File: src/rtl/cpu_ctrl_pkg.sv
// Shared types and constants for the MIPS core run controller.
package cpu_ctrl_pkg;

  localparam int unsigned WORD_BYTES = 4;

  typedef enum logic [2:0] {
    StIdle   = 3'd0,
    StLoad   = 3'd1,
    StRun    = 3'd2,
    StStep   = 3'd3,
    StHalted = 3'd4
  } state_t;

  typedef enum logic [2:0] {
    OpNop       = 3'd0,
    OpLoad      = 3'd1,
    OpRun       = 3'd2,
    OpStep      = 3'd3,
    OpHalt      = 3'd4,
    OpSetBp     = 3'd5,
    OpClrBp     = 3'd6,
    OpResetCore = 3'd7
  } cmd_op_t;

  typedef enum logic [2:0] {
    HcNone     = 3'd0,
    HcCmd      = 3'd1,
    HcBp       = 3'd2,
    HcLoop     = 3'd3,
    HcStepDone = 3'd4
  } halt_cause_t;

  function automatic logic [31:0] word_addr(input logic [31:0] idx);
    return idx * WORD_BYTES;
  endfunction

endpackage

File: src/rtl/imem_loader.sv
// Program-load stream: accepts cnt words and issues one registered imem write per handshake.
module imem_loader
  import cpu_ctrl_pkg::*;
#(
  parameter int unsigned CntW = 7
) (
  input  logic            clk_i,
  input  logic            rst_ni,
  input  logic            start_i,
  input  logic [CntW-1:0] cnt_i,
  input  logic            load_valid_i,
  output logic            load_ready_o,
  input  logic [31:0]     load_data_i,
  output logic            imem_we_o,
  output logic [31:0]     imem_waddr_o,
  output logic [31:0]     imem_wdata_o,
  output logic            done_o
);

  logic            busy_q, busy_d;
  logic [CntW-1:0] idx_q, idx_d;
  logic [CntW-1:0] cnt_q, cnt_d;
  logic            we_q, we_d;
  logic [31:0]     waddr_q, waddr_d;
  logic [31:0]     wdata_q, wdata_d;
  logic            done_q, done_d;
  logic            hs;
  logic            last;

  always_comb begin
    hs      = busy_q & load_valid_i;
    last    = hs && ((idx_q + CntW'(1)) == cnt_q);
    busy_d  = busy_q;
    idx_d   = idx_q;
    cnt_d   = cnt_q;
    we_d    = hs;
    waddr_d = waddr_q;
    wdata_d = wdata_q;
    // done lines up with the cycle that shows the final write
    done_d  = last;
    if (start_i) begin
      busy_d = 1'b1;
      idx_d  = '0;
      cnt_d  = cnt_i;
    end else if (hs) begin
      idx_d   = idx_q + CntW'(1);
      waddr_d = word_addr(32'(idx_q));
      wdata_d = load_data_i;
      if (last) begin
        busy_d = 1'b0;
      end
    end
  end

  always_ff @(posedge clk_i or negedge rst_ni) begin
    if (!rst_ni) begin
      busy_q  <= 1'b0;
      idx_q   <= '0;
      cnt_q   <= '0;
      we_q    <= 1'b0;
      waddr_q <= '0;
      wdata_q <= '0;
      done_q  <= 1'b0;
    end else begin
      busy_q  <= busy_d;
      idx_q   <= idx_d;
      cnt_q   <= cnt_d;
      we_q    <= we_d;
      waddr_q <= waddr_d;
      wdata_q <= wdata_d;
      done_q  <= done_d;
    end
  end

  assign load_ready_o = busy_q;
  assign imem_we_o    = we_q;
  assign imem_waddr_o = waddr_q;
  assign imem_wdata_o = wdata_q;
  assign done_o       = done_q;

endmodule

File: src/rtl/cpu_run_controller.sv
// Debug/run sequencer: loads imem, then runs, steps or halts the core with breakpoint,
// branch-to-self detection and an executed-cycle counter.
module cpu_run_controller
  import cpu_ctrl_pkg::*;
#(
  parameter int unsigned IMEM_DEPTH = 64,
  parameter int unsigned CYC_W      = 32
) (
  input  logic             clk,
  input  logic             reset,
  input  logic             cmd_valid,
  output logic             cmd_ready,
  input  logic [2:0]       cmd_op,
  input  logic [31:0]      cmd_data,
  input  logic             load_valid,
  output logic             load_ready,
  input  logic [31:0]      load_data,
  output logic             imem_we,
  output logic [31:0]      imem_waddr,
  output logic [31:0]      imem_wdata,
  input  logic [31:0]      pc,
  input  logic [31:0]      next_pc,
  output logic             core_rst,
  output logic             core_en,
  output logic [2:0]       state,
  output logic [2:0]       halt_cause,
  output logic [CYC_W-1:0] cycle_count
);

  localparam int unsigned CntW = $clog2(IMEM_DEPTH + 1);

  state_t            state_q, state_d;
  halt_cause_t       halt_cause_q, halt_cause_d;
  logic              core_rst_q, core_rst_d;
  logic [CYC_W-1:0]  cycle_count_q, cycle_count_d;
  logic              bp_en_q, bp_en_d;
  logic [31:0]       bp_addr_q, bp_addr_d;
  logic              bp_skip_q, bp_skip_d;
  logic [31:0]       step_cnt_q, step_cnt_d;

  cmd_op_t           op;
  logic              cmd_fire;
  logic              running;
  logic              bp_block;
  logic              core_en_c;
  logic [CntW-1:0]   load_cnt;
  logic              load_start;
  logic              load_done;

  always_comb begin
    cmd_ready = (state_q == StIdle) || (state_q == StRun) || (state_q == StHalted);
    cmd_fire  = cmd_valid & cmd_ready;
    op        = cmd_op_t'(cmd_op);
    running   = (state_q == StRun) || (state_q == StStep);
    bp_block  = bp_en_q && (pc == bp_addr_q) && !bp_skip_q;
    // Combinational gate so a breakpointed instruction never commits
    core_en_c = running && !bp_block;
    load_cnt  = (cmd_data > 32'(IMEM_DEPTH)) ? CntW'(IMEM_DEPTH) : cmd_data[CntW-1:0];
  end

  always_comb begin
    state_d       = state_q;
    halt_cause_d  = halt_cause_q;
    core_rst_d    = core_rst_q;
    cycle_count_d = cycle_count_q;
    bp_en_d       = bp_en_q;
    bp_addr_d     = bp_addr_q;
    bp_skip_d     = bp_skip_q;
    step_cnt_d    = step_cnt_q;
    load_start    = 1'b0;

    if (core_en_c && (cycle_count_q != '1)) begin
      cycle_count_d = cycle_count_q + CYC_W'(1);
    end

    if (cmd_fire && (op == OpSetBp)) begin
      bp_addr_d = cmd_data;
      bp_en_d   = 1'b1;
    end
    if (cmd_fire && (op == OpClrBp)) begin
      bp_en_d = 1'b0;
    end

    unique case (state_q)
      StIdle, StHalted: begin
        if (cmd_fire) begin
          case (op)
            OpLoad: begin
              if (load_cnt != '0) begin
                load_start = 1'b1;
                state_d    = StLoad;
                core_rst_d = 1'b1;
              end
            end
            OpRun, OpStep: begin
              state_d      = (op == OpRun) ? StRun : StStep;
              core_rst_d   = 1'b0;
              halt_cause_d = HcNone;
              // Resuming from a breakpoint lets that instruction through once
              bp_skip_d    = (state_q == StHalted) && (halt_cause_q == HcBp);
              if (op == OpStep) begin
                step_cnt_d = (cmd_data == '0) ? 32'd1 : cmd_data;
              end
            end
            OpResetCore: begin
              state_d       = StIdle;
              core_rst_d    = 1'b1;
              cycle_count_d = '0;
              halt_cause_d  = HcNone;
              bp_skip_d     = 1'b0;
            end
            default: ;
          endcase
        end
      end
      StLoad: begin
        if (load_done) begin
          state_d = StIdle;
        end
      end
      StRun, StStep: begin
        if (core_en_c) begin
          bp_skip_d = 1'b0;
          if (state_q == StStep) begin
            step_cnt_d = step_cnt_q - 32'd1;
          end
        end
        if (bp_block) begin
          state_d      = StHalted;
          halt_cause_d = HcBp;
        end else if (next_pc == pc) begin
          state_d      = StHalted;
          halt_cause_d = HcLoop;
        end else if ((state_q == StStep) && (step_cnt_q == 32'd1)) begin
          state_d      = StHalted;
          halt_cause_d = HcStepDone;
        end else if ((state_q == StRun) && cmd_fire && (op == OpHalt)) begin
          state_d      = StHalted;
          halt_cause_d = HcCmd;
        end
      end
      default: state_d = StIdle;
    endcase
  end

  always_ff @(posedge clk or negedge reset) begin
    if (!reset) begin
      state_q       <= StIdle;
      halt_cause_q  <= HcNone;
      core_rst_q    <= 1'b1;
      cycle_count_q <= '0;
      bp_en_q       <= 1'b0;
      bp_addr_q     <= '0;
      bp_skip_q     <= 1'b0;
      step_cnt_q    <= '0;
    end else begin
      state_q       <= state_d;
      halt_cause_q  <= halt_cause_d;
      core_rst_q    <= core_rst_d;
      cycle_count_q <= cycle_count_d;
      bp_en_q       <= bp_en_d;
      bp_addr_q     <= bp_addr_d;
      bp_skip_q     <= bp_skip_d;
      step_cnt_q    <= step_cnt_d;
    end
  end

  imem_loader #(
    .CntW(CntW)
  ) u_loader (
    .clk_i        (clk),
    .rst_ni       (reset),
    .start_i      (load_start),
    .cnt_i        (load_cnt),
    .load_valid_i (load_valid),
    .load_ready_o (load_ready),
    .load_data_i  (load_data),
    .imem_we_o    (imem_we),
    .imem_waddr_o (imem_waddr),
    .imem_wdata_o (imem_wdata),
    .done_o       (load_done)
  );

  assign state       = state_q;
  assign halt_cause  = halt_cause_q;
  assign core_rst    = core_rst_q;
  assign core_en     = core_en_c;
  assign cycle_count = cycle_count_q;

endmodule

File: config.mk
export PLATFORM = asap7
export DESIGN_NAME = cpu_run_controller
export DESIGN_NICKNAME = d
export VERILOG_FILES = /design/src/rtl/cpu_ctrl_pkg.sv /design/src/rtl/imem_loader.sv /design/src/rtl/cpu_run_controller.sv
export SDC_FILE = /design/constraint.sdc
export NUM_CORES = 1
export LEC_CHECK = 0
export BUFFER_PORTS_ARGS = -buffer_cell BUFx3_ASAP7_75t_R
export CAP_MARGIN = 20
export CELL_PAD_IN_SITES_DETAIL_PLACEMENT = 1
export CELL_PAD_IN_SITES_GLOBAL_PLACEMENT = 1
export CORE_MARGIN = 1
export CORE_UTILIZATION = 44
export CORNER = TC
export CTS_CLUSTER_DIAMETER = 20
export DETAILED_ROUTE_END_ITERATION = 8
export GPL_ROUTABILITY_DRIVEN = 0
export PLACE_DENSITY_LB_ADDON = 0.1
export RECOVER_POWER = 25
export SKIP_LAST_GASP = 1
export SYNTH_ARGS = -nofsm -noshare
export SYNTH_HDL_FRONTEND = slang
export SYNTH_SLANG_ARGS = --single-unit
File: constraint.sdc
# times in ps, capacitances in fF
create_clock -name clk -period 521 [get_ports clk]
set_clock_uncertainty 10 [all_clocks]
set_input_delay 78.15 -clock clk [delete_from_list [all_inputs] [get_ports clk]]
set_output_delay 78.15 -clock clk [all_outputs]
set_load 1 [all_outputs]
Word-level counts from Yosys, hierarchy flattened
Index checks and enable logic that the tools add are counted.

Flip-flop bits (word level): 161. Input port bits: 135. Output and inout port bits: 107. Logic and storage cells: 132.

Add/subtract/negate cells: 3. $lt $le $gt $ge: 1. Equality and inequality tests: 29. Multiplexer cells: 46. Bitwise logic cells: 3. Reductions and logical operators: 35.

Operator list (number): 2-to-1 mux 32 bit (10); == test 32 bit (2); one-hot mux 32 bit (2 select lines) (1); 2-to-1 mux 3 bit (13); adder 32 x 1 -> 32 bit, second input constant (1); == test 32 x 1 -> 1 bit, second input constant (1); > comparator 32 x 7 -> 1 bit, second input constant (1); logical NOT 32 bit (1); inequality test 32 bit, second input constant (1); subtractor 32 x 1 -> 32 bit, second input constant (1); 2-to-1 mux 7 bit (3); one-hot mux 3 bit (3 select lines) (2); == test 3 x 2 -> 1 bit, second input constant (5); == test 3 bit, second input constant (5); 2-to-1 mux 1 bit (13); inequality test 2 bit, second input constant (6); AND reduction 4 bit (3); logical AND 1 bit (11); nonzero test 2 bit (4); adder 7 x 1 -> 7 bit, second input constant (1); == test 7 bit (1); nonzero test 7 bit (1); == test 3 x 1 -> 1 bit, second input constant (2); one-hot mux 3 bit (2 select lines) (1); other kinds (18) (27).

Logic depth before layout (Yosys ltp)
Gate-level depths: netlist (run 1).

Depth in word-level cells: 11. Gate-level depth with buffers: 10. Gate-level depth less buffers: 8.

Modules after synthesis
Synthesis (run 1) repeated with hierarchy kept, for this count alone.

Cell total of the unflattened synthesis: 984. Area total of the unflattened synthesis: 138.714 sq um.

Modules (own cells, without submodules): cpu_run_controller (times used 1, cells each 705, area each 98.984 sq um); imem_loader (times used 1, cells each 279, area each 39.730 sq um).

Worst setup path before layout (run 1)
Ideal clock, no wire load.

Path kind: input-to-reg. From: in cmd_data[31]. To: reg u_loader.waddr_q[7] (netlist: u_loader.imem_waddr_o[7]). Data arrival time: 362.1 ps. Setup slack: 122.8 ps. Stages: 9. Path buffers: 2. Cell sequence: OR4x1 > OR5x1 > OR3x1 > OR3x1 > AO21x1 > BUFx2 > BUFx3 > AND2x2 > AOI21x1.

Longest elaborated chain between the ends: 9.

Ends and longest elaborated chain: start: declaration (RTL line cpu_run_controller.sv:14) `input logic [31:0] cmd_data,`; > comparator 32 x 7 -> 1 bit (RTL line cpu_run_controller.sv:58) `load_cnt = (cmd_data > 32'(IMEM_DEPTH)) ? CntW'(IMEM_DEPTH) : cmd_data[CntW-1:0];`; 2-to-1 mux 7 bit (RTL line cpu_run_controller.sv:58); nonzero test 7 bit (RTL line cpu_run_controller.sv:89) `if (load_cnt != '0) begin`; 2-to-1 mux 1 bit (RTL line cpu_run_controller.sv:89); 2-to-1 mux 1 bit (RTL line cpu_run_controller.sv:87) `case (op)`; 2-to-1 mux 1 bit (RTL line cpu_run_controller.sv:86) `if (cmd_fire) begin`; 2-to-1 mux 1 bit (RTL line cpu_run_controller.sv:84) `unique case (state_q)`; NOT 1 bit (no source line); AND reduction 2 bit (no source line); end signal: assignment (RTL line imem_loader.sv:69) `waddr_q <= waddr_d;`; end: declaration (RTL line imem_loader.sv:24) `logic [31:0] waddr_q, waddr_d;`.

No other way between the ends. A chain may end at the register's enable or synchronous reset.

Worst setup path in the final report (run 1)
From: reg bp_addr_q[13]. To: out core_en.

Longest elaborated chain between the ends: 5.

Ends and longest elaborated chain: start: declaration (RTL line cpu_run_controller.sv:37) `logic [31:0] bp_addr_q, bp_addr_d;`; start signal: assignment (RTL line cpu_run_controller.sv:162) `bp_addr_q <= bp_addr_d;`; == test 32 bit (RTL line cpu_run_controller.sv:55) `bp_block = bp_en_q && (pc == bp_addr_q) && !bp_skip_q;`; logical AND 1 bit (2 in series) (RTL line cpu_run_controller.sv:55); logical NOT 1 bit (RTL line cpu_run_controller.sv:57) `core_en_c = running && !bp_block;`; logical AND 1 bit (RTL line cpu_run_controller.sv:57); end: declaration (RTL line cpu_run_controller.sv:24) `output logic core_en,`.

No other way between the ends.

==> results of run 1 <==
worst register-to-register path: cells and delay by family (launching register included):
family	cells	stage delay (ps)
AO/OA/AOI/OAI	1	13
flip-flops	1	86
AND/OR/NAND/NOR	6	314
layout by cell type (no fill, tap or decap), types with 33 or more instances in the layout:
cell	netlist	routed
OR4x1	35	35
INVx1	107	107
AND2x2	66	66
AOI21x1	37	37
OR3x1	33	33
AO21x1	105	105
XOR2x2	34	34
AND3x1	37	37
TIEHIx1	1	161
BUFx3	5	225
NOR2x1	48	48
DFFASRHQNx1	161	161
BUFx2	66	51
sequential cells by signal, indices dropped and copies added, names as in the netlist, 3 cells and up:
register / cells
bp_addr_q: 32
cycle_count: 32
step_cnt_q: 32
u_loader.imem_wdata_o: 32
u_loader.cnt_q: 7
u_loader.idx_q: 7
u_loader.imem_waddr_o: 7
halt_cause: 3
state: 3
routing by layer:
| metal | part of all wire (%) | GRT usage, % |
|---|---|---|
| M7 | 0 | 0 |
| M6 | 0 | 0 |
| M5 | 3.6 | 2.87 |
| M4 | 12 | 3.53 |
| M3 | 46 | 21.1 |
| M2 | 39 | 27.3 |
power groups by stage:
stage          logic (uW)  clock network (uW)  registers, uW
2_1_floorplan         535                   0            650
3_3_place_gp          689                   0            687
3_5_place_dp          696                   0            689
4_1_cts               704                 328            681
5_1_grt               740                 339            692
6_report              702                 325            680
kinds of logic (layout without fill, tap and decap cells):
| group | count (synthesis) | after routing | share of synthesized area [%] |
|---|---|---|---|
| flops | 161 | 161 | 43.7 |
| other cells | 2 | 186 | 0.0627 |
| compound gates | 268 | 268 | 21.1 |
| simple gates | 300 | 300 | 20.3 |
| xor+xnor | 61 | 61 | 7.01 |
| buf+inv | 188 | 424 | 7.81 |
layout make-up:
cell class                 instances  area (um2)  area share, %
tie                              186        8.14           4.63
clock buffer                      18        3.57           2.04
multi-input combinational        629        67.5           38.5
tap                              130        3.79           2.16
sequential                       161        61.0           34.8
inverter                         112        4.97           2.83
timing repair buffer             280        24.0           13.7
clock inverter                    14        2.52           1.44
per-stage QoR:
step | instances | utilization [%]
floorplan | 1164 | -
global placement | 1449 | 53.2
detailed placement | 1449 | 53.2
CTS | 1512 | 55.9
global route | 1530 | 56.3
finish | 1530 | 56.3
how the worst max path moves through the flow:
stage | end | slack, ps
floorplan | u_loader.imem_waddr_o[7] | 123
global placement | u_loader.imem_wdata_o[17] | 73
detailed placement | u_loader.imem_wdata_o[13] | 67
CTS | core_en | 31
global route | core_en | 18
finish | core_en | 33
==> impl_results.md, run 1 <==
- Outcome: finished clean
- Net load switching power: 623 uW
- Critical path depth: 7
- Worst hold margin: 5.68 ps
- PortBufs: 216
- M2 WL: 1410 um
- Reg2reg setup slack: 78 ps
- Slew Viols, Final: 0
- WHS Path Cells: 2
- Critical path class: reg2out
- Sequential fraction of the synthesis area: 43.7%
- Die Ht: 19.8 um
- Max_cap viols: 0
- DP HPWL: 2750 um
- Place WS: 67.0 ps
- CTS buffer count: 17
- Final hold vios: 0
- Asr flop ratio synth: 100%
- CTS tree: done
- Vias in the first global route: 10100
- Setup ws final: 33.2 ps
- Routed Antenna Nets: 0
- Top-count cell post-synth: DFFASRHQNx1
- Worst Path Buf+Inv: 2
- Sequential Power Share: 39.8%
- CP max FO: 4
- Die area: 392 um2
- Area Growth Syn to Fin: 25.8%
- Largest delay share family, worst path: simple AND/OR/NAND/NOR gates
- Reg2reg end: cycle_count[27]
- HP Class: in2reg
- Row count: 65
- Synth cell count leaders: DFFASRHQNx1 (161), INVx1 (107), AO21x1 (105)
- Yosys top cell area share: 43.7%
- Area post-placement: 166 um2
- Drt drc: 0
- Largest net degree at the start of global routing: 70
- Share of cells above drive strength 1: 36.1%
- ANT cells: 0
- CP startpoint: bp_addr_q[13]
- Post-CTS Setup Bufs: 0
- First-pass GRT wire length: 5510 um
- Initial Utilization: 44.8%
- Power Dens Cells: 9730 mW/mm2
- Library cells used by synthesis: 38
- Final Cell Area: 176 um2
- Final wirelength: 3620 um
- Fin crit period: 488 ps
- Via/cell ratio: 7.05
- Clock power frac: 19.0%
- Overall Global Routing Usage: 11.1%
- Max Fclk: 2050 MHz
- Worst hold path endpoint: bp_addr_q[29]
- P_leak: 0.125 uW
- Total iterations of the first detailed-routing run: 4
- Flops & latches, synth: 161
- Crit path DAT: 400 ps
- Clock Tree Buf Depth: 2
- Syn Inst Count: 980
- Synth warnings: 1
- WL/cell: 2.36 um
- HP Start: cmd_data[29]
- 1st-iter DRT viols: 262
- Clock Sinks: 161
- Internal power: 1080 uW
- Relative slew slack: 2.35%
- I/O pins: 242
- Slowest cell on crit path: DFFASRHQNx1
- Fin crit share: 93.6%
- Worst-path clk slew: 19 ps
- Via count: 10800
- Overflow after GRT: 0
- R2r worst-path depth: 7
- Die width: 19.8 um
- Total power: 1710 uW
- Final setup vio count: 0
- Biggest area consumer among synthesized cells: DFFASRHQNx1
- Worst slew pin tran: 312 ps
- CTS Hold Bufs: 31
- Cell Chain, Critical Path: AND2x2 -> OR5x1 -> OR3x1 -> OR4x1 -> NAND2x2 -> INVx2 -> BUFx3
- Setup_tns: 0 ps
- Startpoint Class: flop
- CTS resizes: 0
- Synth area leaders: DFFASRHQNx1 (44%), AO21x1 (6.6%), AND2x2 (4.1%)
- Worst endpoint required time: 433 ps
- M4 routed WL: 427 um
- # fillers: 2284
- Worst r2r src: cycle_count[6]
- Clock root cell: BUFx4
- Main synth FF type: DFFASRHQNx1
- RSZ-0062 raised after global routing: no
- Worst-Skew Late Latency: 88 ps
- CP max stage delay: 75 ps
- Core Box Area: 312 um2
- H-tree levels: 4
- M3 wire len: 1650 um
- Post-Synthesis Cell Area: 140 um2
- Combinational fraction of design power: 41.1%
- CP Capture Type: primary output
- Worst vdd ir: 0.00343 V
- Net Sw Frac: 36.5%
- Syn avg cell area: 0.142 um2
- # nets final: 1522
(Power assumes the default switching activity.)
==> inputs of run 2 (changes only) <==
--- a/config.mk
+++ b/config.mk
@@ -15,7 +15,7 @@
 export CTS_CLUSTER_DIAMETER = 20
 export DETAILED_ROUTE_END_ITERATION = 8
 export GPL_ROUTABILITY_DRIVEN = 0
-export PLACE_DENSITY_LB_ADDON = 0.1
+export PLACE_DENSITY_LB_ADDON = 0.2
 export RECOVER_POWER = 25
 export SKIP_LAST_GASP = 1
 export SYNTH_ARGS = -nofsm -noshare
==> run 2 against run 1 <==
Compared with the run above:
- the run now ends with max-slew violations unresolved
- clock power grew 2%
- sequential cell count unchanged
- via count increased by 0.91%
- critical path depth stayed put
- sequential power grew 0.7%
- total power up 0.25%
- critical endpoint unchanged
- largest cell class unchanged
==> impl_results.md, run 2 (synthesis results as in run 1) <==
- Die width: 19.8 um (unchanged)
- Outcome: finished with violations
- Commonest cells after routing, fill and taps aside: BUFx3 (221), DFFASRHQNx1 (161), TIEHIx1 (161)
- Sequential Power Share: 40.0% (+0.2 points)
- # fillers: 2268 (-0.70%)
- CTS buffer count: 17 (unchanged)
- GR Layer Usage M3: 21.6% (+0.53 points)
- Slew Viols, Final: 80 (+80)
- M4 GRT Util: 3.49% (-0.040 points)
- Initial Utilization: 44.8% (unchanged)
- Row count: 65 (unchanged)
- Register area: 61.0 um2 (unchanged)
- Internal power: 1100 uW (+1.3%)
- Gr busiest metal: M2
- Clock Sinks: 161 (unchanged)
- Worst-path clk slew: 16 ps (-2 ps)
- Vias in the first global route: 10300 (+1.5%)
- Final Cell Area: 175 um2 (-0.27%)
- Final setup vio count: 0 (unchanged)
- Fin crit share: 93.0% (-0.62 points)
- Via count: 10900 (+0.91%)
- Clock power frac: 19.3% (+0.3 points)
- P_leak: 0.125 uW (-0.24%)
- Most common cell after layout, fill and taps aside: BUFx3
- CP max FO: 4 (unchanged)
- Startpoint Class: flop
- I/O pins: 242 (unchanged)
- WL/cell: 2.40 um (+1.6%)
- H-tree levels: 4 (unchanged)
- First-pass GRT wire length: 5570 um (+1.1%)
- Share of cells above drive strength 1: 35.8% (-0.28 points)
- Clock Tree Buf Depth: 2 (unchanged)
- Drt drc: 0 (unchanged)
- Fin crit period: 485 ps (-3.22 ps)
- Overflow after GRT: 0 (unchanged)
- Total iterations of the first detailed-routing run: 4 (unchanged)
- DP HPWL: 2730 um (-0.63%)
- # nets final: 1517 (-0.33%)
- Routed Antenna Nets: 0 (unchanged)
- Power Dens Cells: 9780 mW/mm2 (+0.52%)
- Area Growth Syn to Fin: 25.5%
- Net Sw Frac: 35.8% (-0.64 points)
- CP Capture Type: primary output
- Worst vdd ir: 0.00317 V (-7.7%)
- RSZ-0062 raised after global routing: no
- Net load switching power: 613 uW (-1.5%)
- Multi-input gate area: 67.5 um2 (unchanged)
- Failing checks: max-slew violations
- Die area: 392 um2 (unchanged)
- Combinational fraction of design power: 40.7% (-0.4 points)
- 1st-iter DRT viols: 309 (+18%)
- CTS tree: done
- Largest net degree at the start of global routing: 80 (+14%)
- PortBufs: 216 (unchanged)
- Worst-Skew Late Latency: 87 ps (about the same)
- Final wirelength: 3660 um (+1.2%)
- Relative slew slack: -32.3% (-35 points)
- Max Fclk: 2060 MHz (+0.66%)
- HP Class: in2reg
- M2 Usage GRT: 27.1% (-0.13 points)
- Clock root cell: BUFx4
- Max_cap viols: 0 (unchanged)
- Die Ht: 19.8 um (unchanged)
- Overall Global Routing Usage: 11.3% (+0.13 points)
- Critical path class: reg2out
- Area post-placement: 166 um2 (-0.19%)
- Via/cell ratio: 7.14 (+1.3%)
- Final hold vios: 0 (unchanged)
- Worst slew pin tran: 423 ps (+111 ps)
- ANT cells: 0 (unchanged)
- Crit path DAT: 396 ps (-3 ps)
- Setup_tns: 0 ps (unchanged)
- Worst endpoint required time: 433 ps (about the same)
- Core Box Area: 312 um2 (unchanged)
[run 2: changes by cell type in the layout (fill, tap and decap cells not counted), sizes merged]
cell / change
INV: -3
BUF: -2
CKINVDC: -1
[run 2: worst max-delay path, stage by stage (launching register included)]
cell         delay, ps
DFFASRHQNx1         71
XNOR2x2             44
OR4x1               44
OR3x1               35
OR4x1               56
NAND2x2             22
INVx2               13
BUFx3               20
[run 2: through the flow]
step	worst slack, ps	hold slack, ps	total power, uW	util (%)	std cells
floorplan	123	41.5	1190	-	1164
global placement	62.0	46.6	1370	53.1	1446
detailed placement	58.5	47.2	1380	53.1	1446
CTS	34.1	0.131	1720	55.8	1507
global route	21.4	0.0285	1770	56.1	1524
finish	36.4	5.88	1710	56.1	1524
[run 2: per-layer routing]
metal,wire (um),share of wire [%],vias to the layer above
M7,0,0,-
M6,0,0,0
M5,134,3.7,0
M4,441,12,120
M3,1710,47,701
M2,1380,38,6094
M1,-,-,3972
[run 2: repair_timing]
item                                   in CTS  in global routing
endpoints found under the hold margin      30                 21
gates resized for setup                     0                  0
setup endpoints to repair                   0                  0
hold buffers                               30                 17
setup buffers                               0                  0
[run 2: layout make-up]
class	count	share of cell area, %
inverter	112	2.84
sequential	161	34.9
clock buffer	21	2.36
multi-input combinational	629	38.6
clock inverter	10	1.10
tap	130	2.17
tie	186	4.65
timing repair buffer	275	13.5
[run 2: final timing paths]
path	from	slack [ps]	depth (start not counted)	endpoint
min reg2reg	u_loader.load_ready_o	47	1	u_loader.load_ready_o
min	cmd_data[25]	6	2	bp_addr_q[25]
max reg2reg	cycle_count[6]	78	7	cycle_count[30]
max	bp_addr_q[28]	36	7	core_en
max in group asynchronous	reset	233	3	u_loader.imem_wdata_o[18]
min in group asynchronous	reset	53	2	cycle_count[20]
[run 2: power groups by stage]
stage          Sequential (uW)  Clock, uW  Combinational (uW)
3_5_place_dp               693          0                 689
6_report                   685        331                 696
4_1_cts                    685        335                 696
5_1_grt                    696        346                 733
2_1_floorplan              650          0                 535
3_3_place_gp               690          0                 682
==> inputs of run 3 (changes only) <==
==> constraint.sdc (replaced) <==
# times in ps, capacitances in fF
create_clock -name clk -period 450 [get_ports clk]
set_clock_uncertainty 10 [all_clocks]
set_input_delay 67.5 -clock clk [delete_from_list [all_inputs] [get_ports clk]]
set_output_delay 67.5 -clock clk [all_outputs]
set_load 1 [all_outputs]
==> run 3 against run 2 <==
Compared with the run above:
- the flow finishes with violations (negative setup slack)
- via count up 2.9%
- largest cell class unchanged
- die area unchanged
- worst setup slack worse by 40 ps
- sequential cell count unchanged
- critical path depth unchanged
==> impl_results.md, run 3 (synthesis results as in run 1) <==
- Clock root cell: BUFx4
- Via/cell ratio: 7.07 (-1.0%)
- Final Cell Area: 180 um2 (+2.8%)
- Net Sw Frac: 36.1% (+0.31 points)
- Worst-path clk slew: 18 ps (about the same)
- Overflow after GRT: 0 (unchanged)
- Row count: 65 (unchanged)
- M3 wire len: 1790 um (+5.0%)
- Max Fclk: 2210 MHz
- # nets final: 1576 (+3.9%)
- Max_cap viols: 0 (unchanged)
- Worst slew pin tran: 243 ps (-180 ps)
- Worst endpoint required time: 373 ps (-60 ps)
- Share of cells above drive strength 1: 38.5% (+2.7 points)
- Final hold vios: 0 (unchanged)
- Die Ht: 19.8 um (unchanged)
- RSZ-0062 raised after global routing: yes
- I/O pins: 242 (unchanged)
- Vias in the first global route: 10500 (+2.1%)
- Startpoint Class: flop
- Worst r2r src: cycle_count[7]
- Fin crit period: 453 ps
- Clock Tree Buf Depth: 2 (unchanged)
- Multi-input gate area: 67.5 um2 (about the same)
- # fillers: 2273 (+0.22%)
- Clock power frac: 18.9% (-0.4 points)
- Largest net degree at the start of global routing: 70 (-13%)
- Overall Global Routing Usage: 11.6% (+0.30 points)
- Worst vdd ir: 0.00325 V (+2.5%)
- Via count: 11200 (+2.9%)
- CP max FO: 3 (-1)
- Reg2reg end: cycle_count[20]
- Crit path DAT: 376 ps (-21 ps)
- HP Class: in2reg
- Most common cell after layout, fill and taps aside: BUFx3
- Core Box Area: 312 um2 (unchanged)
- Commonest cells after routing, fill and taps aside: BUFx3 (254), DFFASRHQNx1 (161), TIEHIx1 (161)
- CTS buffer count: 17 (unchanged)
- Total power: 2050 uW (+20%)
- Area post-placement: 166 um2 (+0.51%)
- CP Capture Type: primary output
- Slew Viols, Final: 0 (-100%)
- Final wirelength: 3780 um (+3.3%)
- Drt drc: 0 (unchanged)
- Die width: 19.8 um (unchanged)
- WL/cell: 2.38 um (-0.66%)
- R2r worst-path depth: 8 (+1)
- Clock Sinks: 161 (unchanged)
- Initial Utilization: 44.8% (unchanged)
- WHS Path Cells: 3 (+1)
- Reg2reg setup slack: 31 ps (-48 ps)
- ANT cells: 0 (unchanged)
- Outcome: finished with violations
- Worst-Skew Late Latency: 89 ps (about the same)
- HP Start: load_data[5]
- P_leak: 0.131 uW (+5.3%)
- Sequential Power Share: 38.0% (-2.0 points)
- Setup ws final: -3.16 ps (-39.5 ps)
- DP HPWL: 2740 um (+0.29%)
- Setup_tns: -3.16 ps (-3.16 ps)
- Die area: 392 um2 (unchanged)
- M2 WL: 1430 um (+4.1%)
- H-tree levels: 4 (unchanged)
- Failing checks: negative setup slack
- Internal power: 1310 uW (+19%)
- Fin crit share: 101%
- Relative slew slack: 24.0% (+56 points)
- First-pass GRT wire length: 5730 um (+2.9%)
- Power Dens Cells: 11400 mW/mm2 (+16%)
- M4 routed WL: 435 um (-1.4%)
- Final setup vio count: 1 (+1)
- Net load switching power: 740 uW (+21%)
- Area Growth Syn to Fin: 29.0%
- CTS tree: done
- Total iterations of the first detailed-routing run: 4 (unchanged)
- 1st-iter DRT viols: 320 (+3.6%)
- Combinational fraction of design power: 43.1% (+2.4 points)
- PortBufs: 216 (unchanged)
- Routed Antenna Nets: 0 (unchanged)
- Register area: 61.0 um2 (unchanged)
- Critical path class: reg2out
- Worst hold path endpoint: u_loader.imem_wdata_o[5]
-- run 3: changes by cell type in the layout (fill, tap and decap cells not counted), moves of 2 or more --
cell | previous run | this run
BUFx3 | 221 | 254
INVx8 | 0 | 2
BUFx8 | 2 | 0
INVx4 | 1 | 4
BUFx2 | 50 | 76
-- run 3: cell type report --
type / count / share of cell area [%]
clock buffer: 20 / 2.14
clock inverter: 12 / 1.23
inverter: 112 / 2.76
multi-input combinational: 629 / 37.5
sequential: 161 / 33.9
tap: 130 / 2.11
tie: 186 / 4.52
timing repair buffer: 334 / 15.8
-- run 3: worst max-delay path, stage by stage, from the launching register on --
cell and delay [ps]:
DFFASRHQNx1 72, AO22x1 34, OR5x1 52, OR2x2 26, OR4x2 54, NAND2x2 19
INVx2 12, BUFx3 19
-- run 3: power by group through the flow --
stage | clock [uW] | combinational, uW | sequential, uW
finish | 387 | 883 | 778
global route | 403 | 925 | 790
CTS | 389 | 873 | 777
detailed placement | 0 | 813 | 792
global placement | 0 | 804 | 791
floorplan | 0 | 620 | 753
-- run 3: worst max-delay path by stage --
stage	start	end
6_report	bp_addr_q[30]	core_en
5_1_grt	bp_addr_q[18]	core_en
4_1_cts	bp_addr_q[23]	core_en
3_5_place_dp	cycle_count[11]	cycle_count[27]
3_3_place_gp	cycle_count[11]	cycle_count[27]
2_1_floorplan	cycle_count[1]	cycle_count[29]
-- run 3: metal layers --
layer,vias to the layer above,GRT usage [%],part of all wire (%)
M2,6279,28.5,38
M1,4091,-,-
M3,717,22.3,47
M5,0,2.62,3.1
M4,112,3.29,12
M6,0,0,0
M7,-,0,0
-- run 3: per-stage QoR --
| stage | hold slack [ps] | std cells | setup WS, ps | util [%] |
|---|---|---|---|---|
| after floorplan | 30.8 | 1164 | 52.3 | - |
| after global placement | 47.1 | 1453 | 42.6 | 53.4 |
| after detailed placement | 47.5 | 1453 | 36.9 | 53.4 |
| after CTS | 2.28 | 1573 | -5.85 | 57.5 |
| after global routing | -0.141 | 1584 | -16.3 | 57.7 |
| final | 4.76 | 1584 | -3.16 | 57.7 |
-- run 3: timing repair --
action / CTS / global route
hold buffers: 65 / 7
setup buffers: 23 / 4
hold endpoints to repair: 114 / 7
pin swaps: 6 / 2
cloned: 0 / 0
endpoints found under the setup margin: 1 / 1
gates resized for setup: 1 / 0
